## src/rtl/ifu_pkg.sv

```systemverilog
// Shared types and constants for the instruction-fetch unit.
package ifu_pkg;

    localparam int          PC_W             = 30;
    localparam int          IW_DEFAULT       = 32;
    localparam logic [29:0] RESET_PC_DEFAULT = 30'h00000C00;

    typedef enum logic [1:0] {
        IDLE  = 2'd0,
        REQ   = 2'd1,
        WAIT  = 2'd2,
        VALID = 2'd3
    } ifu_state_t;

endpackage

```

## src/rtl/ifu_pc_reg.sv

```systemverilog
// Word-address PC register: plain load-enabled flop, no arithmetic of its own.
module ifu_pc_reg
    import ifu_pkg::*;
#(
    parameter logic [PC_W-1:0] RESET_PC = RESET_PC_DEFAULT
) (
    input  logic            clk,
    input  logic            rst_n,
    input  logic            load,
    input  logic [PC_W-1:0] d,
    output logic [PC_W-1:0] q
);

    always_ff @(posedge clk or negedge rst_n) begin
        if (!rst_n) begin
            q <= RESET_PC;
        end else if (load) begin
            q <= d;
        end
    end

endmodule

```

## src/rtl/ifu_fetch.sv

```systemverilog
// PC register and single-outstanding instruction-fetch sequencer.
// Optional stall counter output enabled by defining IFU_FETCH_PERF_EN.
module ifu_fetch
    import ifu_pkg::*;
#(
    parameter logic [PC_W-1:0] RESET_PC = RESET_PC_DEFAULT,
    parameter int              IW       = IW_DEFAULT
) (
    input  logic            clk,
    input  logic            rst_n,
    input  logic [PC_W-1:0] npc_in,
    output logic [PC_W-1:0] pc_out,
    output logic            imem_req,
    output logic [PC_W-1:0] imem_addr,
    input  logic            imem_gnt,
    input  logic            imem_rvalid,
    input  logic [IW-1:0]   imem_rdata,
    output logic            instr_valid,
    output logic [IW-1:0]   instr_out,
    output logic [PC_W-1:0] instr_pc,
`ifdef IFU_FETCH_PERF_EN
    output logic [31:0]     stall_cnt,
`endif
    input  logic            instr_ready
);

    ifu_state_t      state, state_nxt;
    logic            capture;
    logic            pc_load;
    logic [PC_W-1:0] pc;

    ifu_pc_reg #(
        .RESET_PC (RESET_PC)
    ) u_pc_reg (
        .clk   (clk),
        .rst_n (rst_n),
        .load  (pc_load),
        .d     (npc_in),
        .q     (pc)
    );

    always_ff @(posedge clk or negedge rst_n) begin
        if (!rst_n) begin
            state <= IDLE;
        end else begin
            state <= state_nxt;
        end
    end

    // rvalid only matters in WAIT and gnt only in REQ, which enforces one outstanding request
    always_comb begin
        state_nxt = state;
        capture   = 1'b0;
        pc_load   = 1'b0;
        case (state)
            IDLE:  state_nxt = REQ;
            REQ:   if (imem_gnt) state_nxt = WAIT;
            WAIT: begin
                if (imem_rvalid) begin
                    state_nxt = VALID;
                    capture   = 1'b1;
                end
            end
            VALID: begin
                if (instr_ready) begin
                    state_nxt = REQ;
                    pc_load   = 1'b1;
                end
            end
            default: state_nxt = IDLE;
        endcase
    end

    always_ff @(posedge clk or negedge rst_n) begin
        if (!rst_n) begin
            instr_out <= '0;
        end else if (capture) begin
            instr_out <= imem_rdata;
        end
    end

    assign imem_req    = (state == REQ);
    assign instr_valid = (state == VALID);
    assign pc_out      = pc;
    assign imem_addr   = pc;
    assign instr_pc    = pc;

`ifdef IFU_FETCH_PERF_EN
    logic stall;

    assign stall = ((state == REQ)   && !imem_gnt)    ||
                   ((state == WAIT)  && !imem_rvalid) ||
                   ((state == VALID) && !instr_ready);

    always_ff @(posedge clk or negedge rst_n) begin
        if (!rst_n) begin
            stall_cnt <= '0;
        end else if (stall && (stall_cnt != 32'hFFFFFFFF)) begin
            stall_cnt <= stall_cnt + 32'd1;
        end
    end
`endif

endmodule

```

## config.mk

```make
export PLATFORM = asap7
export DESIGN_NAME = ifu_fetch
export DESIGN_NICKNAME = d
export VERILOG_FILES = /design/src/rtl/ifu_pkg.sv /design/src/rtl/ifu_pc_reg.sv /design/src/rtl/ifu_fetch.sv
export SDC_FILE = /design/constraint.sdc
export NUM_CORES = 1
export LEC_CHECK = 0
export BUFFER_PORTS_ARGS = -buffer_cell BUFx2_ASAP7_75t_R
export CORE_MARGIN = 1
export CORE_UTILIZATION = 41
export CORNER = BC
export DETAILED_ROUTE_END_ITERATION = 10
export GPL_TIMING_DRIVEN = 0
export PLACE_DENSITY = 0.82
export SLEW_MARGIN = 5
export SYNTH_ARGS = -nofsm -noshare
export SYNTH_HDL_FRONTEND = slang
export SYNTH_SLANG_ARGS = --single-unit
```

## constraint.sdc

```tcl
# times in ps, capacitances in fF
create_clock -name clk -period 170 [get_ports clk]
set_input_delay 0 -clock clk [delete_from_list [all_inputs] [get_ports clk]]
set_output_delay 0 -clock clk [all_outputs]
set_load 2 [all_outputs]
```

==> results of run 1 <==
[layer usage]
metal / vias to the layer above / routed length (µm)
M1: 1829 / -
M2: 2459 / 460
M3: 484 / 698
M4: 100 / 222
M5: 0 / 78
M6: 0 / 0
M7: - / 0
[area by class of cell]
| type | count | share of cell area, % |
|---|---|---|
| Tie cell | 64 | 3.58 |
| Multi-Input combinational cell | 133 | 17.3 |
| Clock buffer | 14 | 1.98 |
| Clock inverter | 2 | 0.187 |
| Sequential cell | 64 | 31.1 |
| Tap cell | 78 | 2.91 |
| Buffer | 85 | 8.59 |
| Inverter | 67 | 3.81 |
| Timing Repair Buffer | 327 | 30.5 |
[final timing paths]
path	start	cells past startpoint	endpoint
max in group asynchronous	rst_n	2	u_pc_reg.q[11]
worst min-delay path	rst_n	2	instr_out[18]
worst min register to register	instr_out[12]	2	instr_out[12]
min in group clk	npc_in[21]	4	u_pc_reg.q[21]
worst max register to register	state[1]	5	u_pc_reg.q[27]
worst max-delay path	state[0]	4	instr_valid
[metrics by stage]
| stage | total power [mW] | util, % | hold WS, ps |
|---|---|---|---|
| after global placement | 3.33 | 58.8 | 21.3 |
| after CTS | 3.87 | 68.8 | 0.0317 |
| after floorplan | 2.57 | - | -25.8 |
| final | 3.88 | 69.0 | -2.59 |
| after global routing | 4.02 | 69.0 | 0.326 |
| after detailed placement | 3.37 | 58.8 | 21.6 |
[cell families after synthesis]
group	after synthesis	synth area share, %
buffers and inverters	153	20.5
other	1	0.0919
and+or+nand+nor	70	15.0
DFF	64	51.0
AOI/OAI and AO/OA	63	13.4
[flip-flops by register name, indices dropped and copies added (netlist names)]
name,cells
instr_out,32
u_pc_reg.q,30
state,2
[Yosys cell counts]
master / instances
INVx3_ASAP7_75t_R: 1
NOR2x1_ASAP7_75t_R: 1
OR3x1_ASAP7_75t_R: 2
BUFx6f_ASAP7_75t_R: 4
BUFx4f_ASAP7_75t_R: 4
OR3x2_ASAP7_75t_R: 1
AND4x1_ASAP7_75t_R: 32
OA21x2_ASAP7_75t_R: 30
AO21x1_ASAP7_75t_R: 3
NAND2x1_ASAP7_75t_R: 1
BUFx2_ASAP7_75t_R: 75
DFFASRHQNx1_ASAP7_75t_R: 64
BUFx3_ASAP7_75t_R: 3
TIEHIx1_ASAP7_75t_R: 1
INVx1_ASAP7_75t_R: 65
AND2x2_ASAP7_75t_R: 2
AND3x4_ASAP7_75t_R: 1
AO21x2_ASAP7_75t_R: 30
INVx2_ASAP7_75t_R: 1
OR4x1_ASAP7_75t_R: 30
[timing repair]
item | 4_1_cts | 5_1_grt
gates resized for setup | 0 | 0
endpoints found under the setup margin | 1 | 1
setup buffers | 0 | 1
hold endpoints to repair | 67 | 2
hold buffers | 134 | 2
[power by group through the flow]
| stage | registers (mW) | logic [mW] | clock network, mW |
|---|---|---|---|
| finish | 1.05 | 2.42 | 0.416 |
| floorplan | 1.05 | 1.52 | 0 |
| detailed placement | 1.07 | 2.30 | 0 |
| CTS | 1.05 | 2.39 | 0.425 |
| global placement | 1.06 | 2.27 | 0 |
| global route | 1.06 | 2.52 | 0.441 |
[critical path, cell delays in order (launching register included)]
cell and delay (ps):
DFFASRHQNx1_ASAP7_75t_R 45, BUFx4f_ASAP7_75t_R 21, BUFx2_ASAP7_75t_R 25, NOR2x1_ASAP7_75t_R 10, BUFx2_ASAP7_75t_R 16
[placed cells by master (no fill, tap or decap), types with 2 or more instances in the layout]
master	count
INVx3_ASAP7_75t_R	3
INVx1_ASAP7_75t_R	65
BUFx2_ASAP7_75t_R	403
BUFx4f_ASAP7_75t_R	4
TIEHIx1_ASAP7_75t_R	64
OA21x2_ASAP7_75t_R	30
AND4x1_ASAP7_75t_R	32
AO21x1_ASAP7_75t_R	3
AND2x2_ASAP7_75t_R	2
BUFx4_ASAP7_75t_R	9
BUFx3_ASAP7_75t_R	4
OR4x1_ASAP7_75t_R	30
BUFx6f_ASAP7_75t_R	4
AO21x2_ASAP7_75t_R	30
DFFASRHQNx1_ASAP7_75t_R	64
OR3x1_ASAP7_75t_R	2
==> qor.tcl, run 1 <==
set qor(yosysTopAreaCellShare_pct) 51.0
set qor(synthTopCellsByArea) {DFFASRHQNx1_ASAP7_75t_R 51%, BUFx2_ASAP7_75t_R 11%, AND4x1_ASAP7_75t_R 6.9%, AO21x2_ASAP7_75t_R 6.4%, OA21x2_ASAP7_75t_R 6.4%}
set qor(switching_share_of_total_power_pct) 37.8
set qor(cp.arrival_ps) 164
set qor(clock_sinks) 64
set qor(power_switching_mw) 1.47
set qor(power-per-cell-area_mw_per_mm2) 49700
set qor(worst_slack_ps) 6.48
set qor(area_growth_syn_to_layout_pct) 64.1
set qor(final-instance-count-excl-fill) 834
set qor(die_w_um) 12.8
set qor(drt_iter0_drc) 69
set qor(grtUsagem4_pct) 5.17
set qor(vert_die_dim_um) 12.8
set qor(critical_path.max_fanout) 10
set qor(fin_crit_share_pct) 96.2
set qor(report.final.hold_viol_count) 1
set qor(setup_total_negative_slack_ps) 0
set qor(hold_class) {input pin to async pin}
set qor(dieArea_um2) 163
set qor(report.final.setup_viol) 0
set qor(gr-max-usage-layer) {M2}
set qor(drt_pass_1_iters) 4
set qor(initial_utilization_pct) 42.1
set qor(routed-via-count) 4872
set qor(grt_use_m2_pct) 22.0
set qor(post-place-ws_ps) 25.5
set qor(drt_drc_violations_left) 0
set qor(worst-r2r-setup-slack_ps) 14
set qor(max_slew.worst_pin.slew_ps) 246
set qor(drive_above_1_share_pct) 65.3
set qor(avgViaCountPerCell) 5.84
set qor(grt_pass1_vias) 4742
set qor(timing_max_transition_violations_final) 0
set qor(h-tree-depth) 3
set qor(clock_path_buffers) 2
set qor(status) {finished, violations left}
set qor(worstSetupEndpointType) {primary output}
set qor(setup_repair_after_global_routing_missed_its_margin) {no}
set qor(total_of_warnings_raised_by_yosys) 1
set qor(setup.worst_path.class) {register to primary output}
set qor(timing.hold.ws_ps) -2.59
set qor(fin_skew_ps) 3.84
set qor(clock_power_share_pct) 10.7
set qor(design_area_um2) 78.1
set qor(clk_pin_slew_worst_paths_ps) 15
set qor(total_placed_instance_area_um2) 66.5
set qor(grtUsageTotal_pct) 10.8
set qor(cts-buffers-inserted) 9
set qor(post_synth.cell_area_avg_um2) 0.136
set qor(ctsRootBufferMaster) {BUFx4_ASAP7_75t_R}
set qor(final-seq-area_um2) 24.3
set qor(max-slew-margin-rel_pct) 23.0
set qor(worst_skew_pair.late_latency_ps) 46
set qor(ioPinCount) 191
set qor(multi_input_comb_area_um2) 13.5
set qor(wl_per_cell_um) 1.75
set qor(globalRoutem3Util_pct) 21.8
set qor(final.min_clock_period_ps) 164
set qor(place.detailed.hpwl_um) 977
set qor(sequentialPowerShare_pct) 27.1
set qor(critical_path_required_ps) 170
set qor(seq_area_frac_synth_pct) 51.0
set qor(ant_nets) 0
set qor(failed_checks) {negative hold slack}
set qor(syn-cell-area_um2) 47.6
set qor(place_congestion) 0.595
set qor(overflow) 0
set qor(worst_ir_drop_vdd_mv) 20.9
set qor(count_of_antenna_diodes_in_the_layout) 0
set qor(synth.ff_latch_count) 64
set qor(number_of_cells_in_the_design_after_placement) 682
set qor(cap_violations) 0
set qor(synthDominantAreaCellType) {DFFASRHQNx1_ASAP7_75t_R}
set qor(synth.lib_cells_used.distinct) 20
set qor(placementRows) 39
set qor(grt_max_degree) 65
set qor(static_leakage_nw) 39.4
set qor(placeableCoreArea_um2) 113
set qor(route.final.wire_length_um) 1460
set qor(layout.filler_cells) 509
set qor(max_clock_freq_mhz) 6120
set qor(timing.critical_path.from_type) {register}
set qor(post_synth_inst_count) 351
set qor(intPower_mw) 2.41
set qor(cts_tree) {built}
set qor(pwr-share-comb_pct) 62.2
set qor(wire_length_of_the_first_global_routing_pass_um) 2280
set qor(nets) 818
set qor(placement.io_buffers) 190
(Power assumes the default switching activity.)
==> run 2: changes to the inputs <==
--- a/config.mk
+++ b/config.mk
@@ -9,6 +9,7 @@
 export CORE_MARGIN = 1
 export CORE_UTILIZATION = 41
 export CORNER = BC
+export CTS_BUF_LIST = BUFx8_ASAP7_75t_R
 export DETAILED_ROUTE_END_ITERATION = 10
 export GPL_TIMING_DRIVEN = 0
 export PLACE_DENSITY = 0.82
==> qor.tcl, run 2 (same netlist as run 1, synthesis figures left out) <==
set qor(status) {finished, violations left}
set qor(failed_checks) {negative hold slack}
set qor(path_buf_inv) 3
set qor(place.detailed.hpwl_um) 977
set qor(routed-via-count) 4725
set qor(ioPinCount) 191
set qor(layout.filler_cells) 530
set qor(switching_share_of_total_power_pct) 37.5
set qor(cp.arrival_ps) 163
set qor(static_leakage_nw) 38.2
set qor(critical_path.most_common_cell) {BUFx2_ASAP7_75t_R}
set qor(worst-r2r-cell-count) 5
set qor(cp.depth) 4
set qor(final-instance-count-excl-fill) 799
set qor(die_w_um) 12.8
set qor(wire_length_of_the_first_global_routing_pass_um) 2200
set qor(clk_pin_slew_worst_paths_ps) 13
set qor(power_switching_mw) 1.47
set qor(route.final.wire_length_um) 1410
set qor(max-slew-margin-rel_pct) 25.7
set qor(critical_path.cell_chain) {BUFx6f -> BUFx2 -> AND2x2 -> BUFx2}
set qor(placement.io_buffers) 190
set qor(placementRows) 39
set qor(worstSetupEndpointType) {primary output}
set qor(vert_die_dim_um) 12.8
set qor(max_clock_freq_mhz) 6140
set qor(final.min_clock_period_ps) 163
set qor(intPower_mw) 2.45
set qor(cap_violations) 0
set qor(max_slew.worst_pin.slew_ps) 238
set qor(grt_pass1_vias) 4551
set qor(crit_family) {buffers and inverters}
set qor(cts_tree) {built}
set qor(endpoint_of_the_most_critical_setup_path) {imem_req}
set qor(largest_register_ffs) 32
set qor(reg2reg_from) {state[1]}
set qor(timing.critical_path.from_type) {register}
set qor(ctsRootBufferMaster) {BUFx8_ASAP7_75t_R}
set qor(cts-buffers-inserted) 9
set qor(drive_above_1_share_pct) 63.2
set qor(grt_max_degree) 65
set qor(timing_max_transition_violations_final) 0
set qor(biggestRegsByFlops) {instr_out (32), u_pc_reg.q (30), state (2)}
set qor(report.final.hold_viol_count) 3
set qor(h-tree-depth) 3
set qor(initial_utilization_pct) 42.1
set qor(worst_ir_drop_vdd_mv) 19.6
set qor(drt_drc_violations_left) 0
set qor(total_power_mw) 3.91
set qor(post_cts_setup_buffer_count) 0
set qor(crit_slowest_cell) {DFFASRHQNx1_ASAP7_75t_R}
set qor(mostFrequentLayoutCell) {BUFx2_ASAP7_75t_R}
set qor(post-route-util_pct) 67.1
set qor(overflow) 0
set qor(timing.hold.ws_ps) -6.00
set qor(setup_repair_after_global_routing_missed_its_margin) {no}
set qor(wl_per_cell_um) 1.76
set qor(grtUsageTotal_pct) 10.3
set qor(number_of_cells_in_the_design_after_placement) 682
set qor(placeableCoreArea_um2) 113
set qor(clock_sinks) 64
set qor(crit-reg2reg-capture) {u_pc_reg.q[27]}
set qor(fin_crit_share_pct) 95.8
set qor(drt_iter0_drc) 62
set qor(ant_nets) 0
set qor(largest_register) {instr_out}
set qor(power-per-cell-area_mw_per_mm2) 51500
set qor(nets) 783
set qor(max_stage_delay_ps) 42
set qor(worst_skew_pair.late_latency_ps) 40
set qor(worst-r2r-setup-slack_ps) 21
set qor(setup.worst_path.class) {register to primary output}
set qor(area_growth_syn_to_layout_pct) 59.5
set qor(critical_path_required_ps) 170
set qor(report.final.setup_viol) 0
set qor(count_of_antenna_diodes_in_the_layout) 0
set qor(setup_total_negative_slack_ps) 0
set qor(avgViaCountPerCell) 5.91
set qor(final_cell_mix) {366 x BUFx2_ASAP7_75t_R, 68 x INVx1_ASAP7_75t_R, 64 x DFFASRHQNx1_ASAP7_75t_R, 64 x TIEHIx1_ASAP7_75t_R, 32 x AND4x1_ASAP7_75t_R}
set qor(clock_path_buffers) 2
set qor(hold_class) {input pin to async pin}
set qor(drt_pass_1_iters) 4
set qor(dieArea_um2) 163
set qor(clock_power_share_pct) 12.4
set qor(sequentialPowerShare_pct) 26.9
set qor(pwr-share-comb_pct) 60.6
set qor(critical_path.startpoint) {state[1]}
set qor(critical_path.max_fanout) 10
set qor(fin_skew_ps) 3.05
set qor(place_congestion) 0.595
run 2: cell count changes in the layout (fill, tap and decap cells not counted), sizes merged:
| cell | change |
|---|---|
| INV | +4 |
| BUF | -39 |
run 2: what timing repair did:
item,in CTS,in global routing
gates resized for setup,0,0
hold buffers,101,0
hold endpoints to repair,64,0
run 2: worst register-to-register path: stages (launching register included):
cell and delay, ps:
DFFASRHQNx1_ASAP7_75t_R 42, BUFx6f_ASAP7_75t_R 19, INVx3_ASAP7_75t_R 12, AND3x4_ASAP7_75t_R 24, BUFx4f_ASAP7_75t_R 18, OA21x2_ASAP7_75t_R 20
run 2: layout make-up:
type | instances | area (µm²) | share of cell area [%]
multi-input cells | 133 | 13.5 | 17.8
clock buffers | 10 | 1.75 | 2.30
tie cells | 64 | 2.80 | 3.69
flip-flops and latches | 64 | 24.3 | 32.0
repair buffers | 291 | 21.2 | 27.9
clock inverters | 6 | 0.335 | 0.442
inverters | 67 | 2.97 | 3.92
well taps | 78 | 2.27 | 3.00
plain buffers | 86 | 6.78 | 8.93
run 2: power groups by stage:
stage | clock network (mW) | registers [mW] | logic [mW]
after detailed placement | 0 | 1.07 | 2.30
after CTS | 0.493 | 1.06 | 2.36
after global routing | 0.509 | 1.07 | 2.47
final | 0.486 | 1.05 | 2.37
after floorplan | 0 | 1.05 | 1.52
after global placement | 0 | 1.06 | 2.27
run 2: worst min-delay path by stage:
| stage | to | slack (ps) |
|---|---|---|
| floorplan | u_pc_reg.q[10] | -26 |
| global placement | state[1] | 21 |
| detailed placement | state[1] | 22 |
| CTS | u_pc_reg.q[7] | 5 |
| global route | u_pc_reg.q[2] | 5 |
| finish | instr_out[18] | -6 |
run 2: layer usage:
metal | share of wire [%] | vias up | track usage, % | routed length, µm
M1 | - | 1759 | - | -
M2 | 34 | 2446 | 21.7 | 474
M3 | 47 | 432 | 20.3 | 655
M4 | 15 | 88 | 5.03 | 205
M5 | 5.0 | 0 | 3.99 | 71
M6 | 0 | 0 | 0 | 0
M7 | 0 | - | 0 | 0
run 2: stage by stage:
step | worst slack (ps) | cell area [µm²]
after floorplan | 35.4 | 50.4
after global placement | 27.3 | 66.5
after detailed placement | 25.5 | 66.5
after CTS | 7.70 | 75.9
after global routing | 1.10 | 75.9
final | 7.21 | 75.9
==> run 3: changes to the inputs <==
--- a/config.mk
+++ b/config.mk
@@ -9,7 +9,7 @@
 export CORE_MARGIN = 1
 export CORE_UTILIZATION = 41
 export CORNER = BC
-export CTS_BUF_LIST = BUFx8_ASAP7_75t_R
+export CTS_BUF_LIST = BUFx2_ASAP7_75t_R BUFx4_ASAP7_75t_R BUFx8_ASAP7_75t_R
 export DETAILED_ROUTE_END_ITERATION = 10
 export GPL_TIMING_DRIVEN = 0
 export PLACE_DENSITY = 0.82
==> qor.tcl, run 3 (same netlist as run 1, synthesis figures left out) <==
set qor(worst_ir_drop_vdd_mv) 18.3
set qor(intPower_mw) 2.38
set qor(m3_length_um) 699
set qor(biggestRegsByFlops) {instr_out (32), u_pc_reg.q (30), state (2)}
set qor(max_clock_freq_mhz) 6120
set qor(final.min_clock_period_ps) 164
set qor(hold_class) {input pin to async pin}
set qor(critical_path.most_common_cell) {BUFx2_ASAP7_75t_R}
set qor(setup.worst_path.class) {register to primary output}
set qor(total_power_mw) 3.85
set qor(nets) 818
set qor(count_of_antenna_diodes_in_the_layout) 0
set qor(switching_share_of_total_power_pct) 38.2
set qor(area_growth_syn_to_layout_pct) 63.7
set qor(setup_repair_after_global_routing_missed_its_margin) {no}
set qor(cap_violations) 0
set qor(route.final.wire_length_um) 1460
set qor(max_stage_delay_ps) 45
set qor(largest_register_ffs) 32
set qor(fin_crit_share_pct) 96.2
set qor(dieArea_um2) 163
set qor(power-per-cell-area_mw_per_mm2) 49400
set qor(initial_utilization_pct) 42.1
set qor(failed_checks) {negative hold slack}
set qor(place.detailed.hpwl_um) 977
set qor(wire_length_of_the_first_global_routing_pass_um) 2290
set qor(timing.hold.ws_ps) -0.355
set qor(timing.critical_path.from_type) {register}
set qor(cp.arrival_ps) 164
set qor(routed-via-count) 4864
set qor(top_routing_layer_used) {M5}
set qor(total_placed_instance_area_um2) 66.5
set qor(grt_pass1_vias) 4750
set qor(placementRows) 39
set qor(worstSetupEndpointType) {primary output}
set qor(ant_nets) 0
set qor(sequentialPowerShare_pct) 27.3
set qor(grt_max_degree) 65
set qor(cts_tree) {built}
set qor(mostFrequentLayoutCell) {BUFx2_ASAP7_75t_R}
set qor(overflow) 0
set qor(clock_path_buffers) 2
set qor(placement.io_buffers) 190
set qor(power_switching_mw) 1.47
set qor(setup_total_negative_slack_ps) 0
set qor(design_area_um2) 77.9
set qor(cts-resized-gates) 0
set qor(drt_iter0_drc) 62
set qor(place_congestion) 0.595
set qor(grtUsageTotal_pct) 10.8
set qor(clk_pin_slew_worst_paths_ps) 15
set qor(critical_path_required_ps) 170
set qor(largest_register) {instr_out}
set qor(final_cell_mix) {403 x BUFx2_ASAP7_75t_R, 65 x INVx1_ASAP7_75t_R, 64 x DFFASRHQNx1_ASAP7_75t_R, 64 x TIEHIx1_ASAP7_75t_R, 32 x AND4x1_ASAP7_75t_R}
set qor(status) {finished, violations left}
set qor(pwr-share-comb_pct) 62.8
set qor(drive_above_1_share_pct) 65.3
set qor(max_slew.worst_pin.slew_ps) 244
set qor(critical_path.cell_chain) {BUFx4f -> BUFx2 -> NOR2x1 -> BUFx2}
set qor(avgViaCountPerCell) 5.83
set qor(worst_skew_pair.late_latency_ps) 46
set qor(crit_slowest_cell) {DFFASRHQNx1_ASAP7_75t_R}
set qor(static_leakage_nw) 39.2
set qor(clock_power_share_pct) 9.9
set qor(die_w_um) 12.8
set qor(critical_path.max_fanout) 10
set qor(cts-buffers-inserted) 9
set qor(placeableCoreArea_um2) 113
set qor(vert_die_dim_um) 12.8
set qor(h-tree-depth) 3
set qor(drt_pass_1_iters) 3
set qor(timing_max_transition_violations_final) 0
set qor(dr_wl_m4_um) 218
set qor(wl_per_cell_um) 1.75
set qor(ioPinCount) 191
set qor(report.final.hold_viol_count) 1
set qor(max-slew-margin-rel_pct) 23.9
set qor(report.final.setup_viol) 0
set qor(drt_drc_violations_left) 0
set qor(ctsRootBufferMaster) {BUFx4_ASAP7_75t_R}
set qor(routedLengthm2_um) 467
set qor(clock_sinks) 64
set qor(fin_skew_ps) 3.93
## run 3: changes by cell type in the layout (fill, tap and decap cells not counted)
cell and change:
BUFx2_ASAP7_75t_R +37, INVx1_ASAP7_75t_R -3, BUFx3_ASAP7_75t_R +1, BUFx4_ASAP7_75t_R +9, BUFx8_ASAP7_75t_R -9
## run 3: routing by layer
metal,track usage [%],vias up
M7,0,-
M6,0,0
M5,4.14,0
M4,5.17,96
M3,22.0,455
M2,21.9,2484
M1,-,1829
## run 3: through the flow
stage | cells | setup slack [ps] | hold slack, ps | utilization (%)
after floorplan | 414 | 35.4 | -25.8 | -
after global placement | 682 | 27.3 | 21.3 | 58.8
after detailed placement | 682 | 25.5 | 21.6 | 58.8
after CTS | 832 | 1.37 | 0.173 | 68.7
after global routing | 834 | 0.521 | 0.326 | 68.9
final | 834 | 6.49 | -0.355 | 68.9
## run 3: path summary, 6_finish.rpt
check	start	endpoint	slack, ps	cells after the start
worst max-delay path	state[0]	instr_valid	6	4
worst min-delay path	rst_n	instr_out[18]	-0.4	2
worst max register to register	state[1]	instr_out[28]	7	6
worst min register to register	instr_out[12]	instr_out[12]	50	2
max in group asynchronous	rst_n	u_pc_reg.q[11]	68	2
min in group clk	npc_in[21]	u_pc_reg.q[21]	2	4
## run 3: timing repair
action                                  in CTS  in global routing
pin swaps                                    0                  0
hold endpoints to repair                    67                  1
hold buffers                               135                  1
setup buffers                                0                  1
endpoints found under the setup margin       1                  1
## run 3: final cells by class
cell class / instances / area, µm²
Tie cell: 64 / 2.80
Clock inverter: 3 / 0.204
Inverter: 67 / 2.97
Fill cell: 511 / 35.2
Clock buffer: 13 / 1.31
Buffer: 85 / 6.71
Multi-Input combinational cell: 133 / 13.5
Tap cell: 78 / 2.27
Timing Repair Buffer: 327 / 23.9
Sequential cell: 64 / 24.3
## run 3: worst max-delay path, delay by kind of cell, from the launching register on
kind | cells | cell delay (ps)
AND/OR/NAND/NOR | 1 | 10
flip-flops | 1 | 45
buffers and inverters | 3 | 62
## run 3: power by group through the flow
stage	combinational (mW)	sequential (mW)	clock, mW
2_1_floorplan	1.52	1.05	0
3_3_place_gp	2.27	1.06	0
3_5_place_dp	2.30	1.07	0
4_1_cts	2.39	1.05	0.388
5_1_grt	2.52	1.06	0.403
6_report	2.42	1.05	0.379
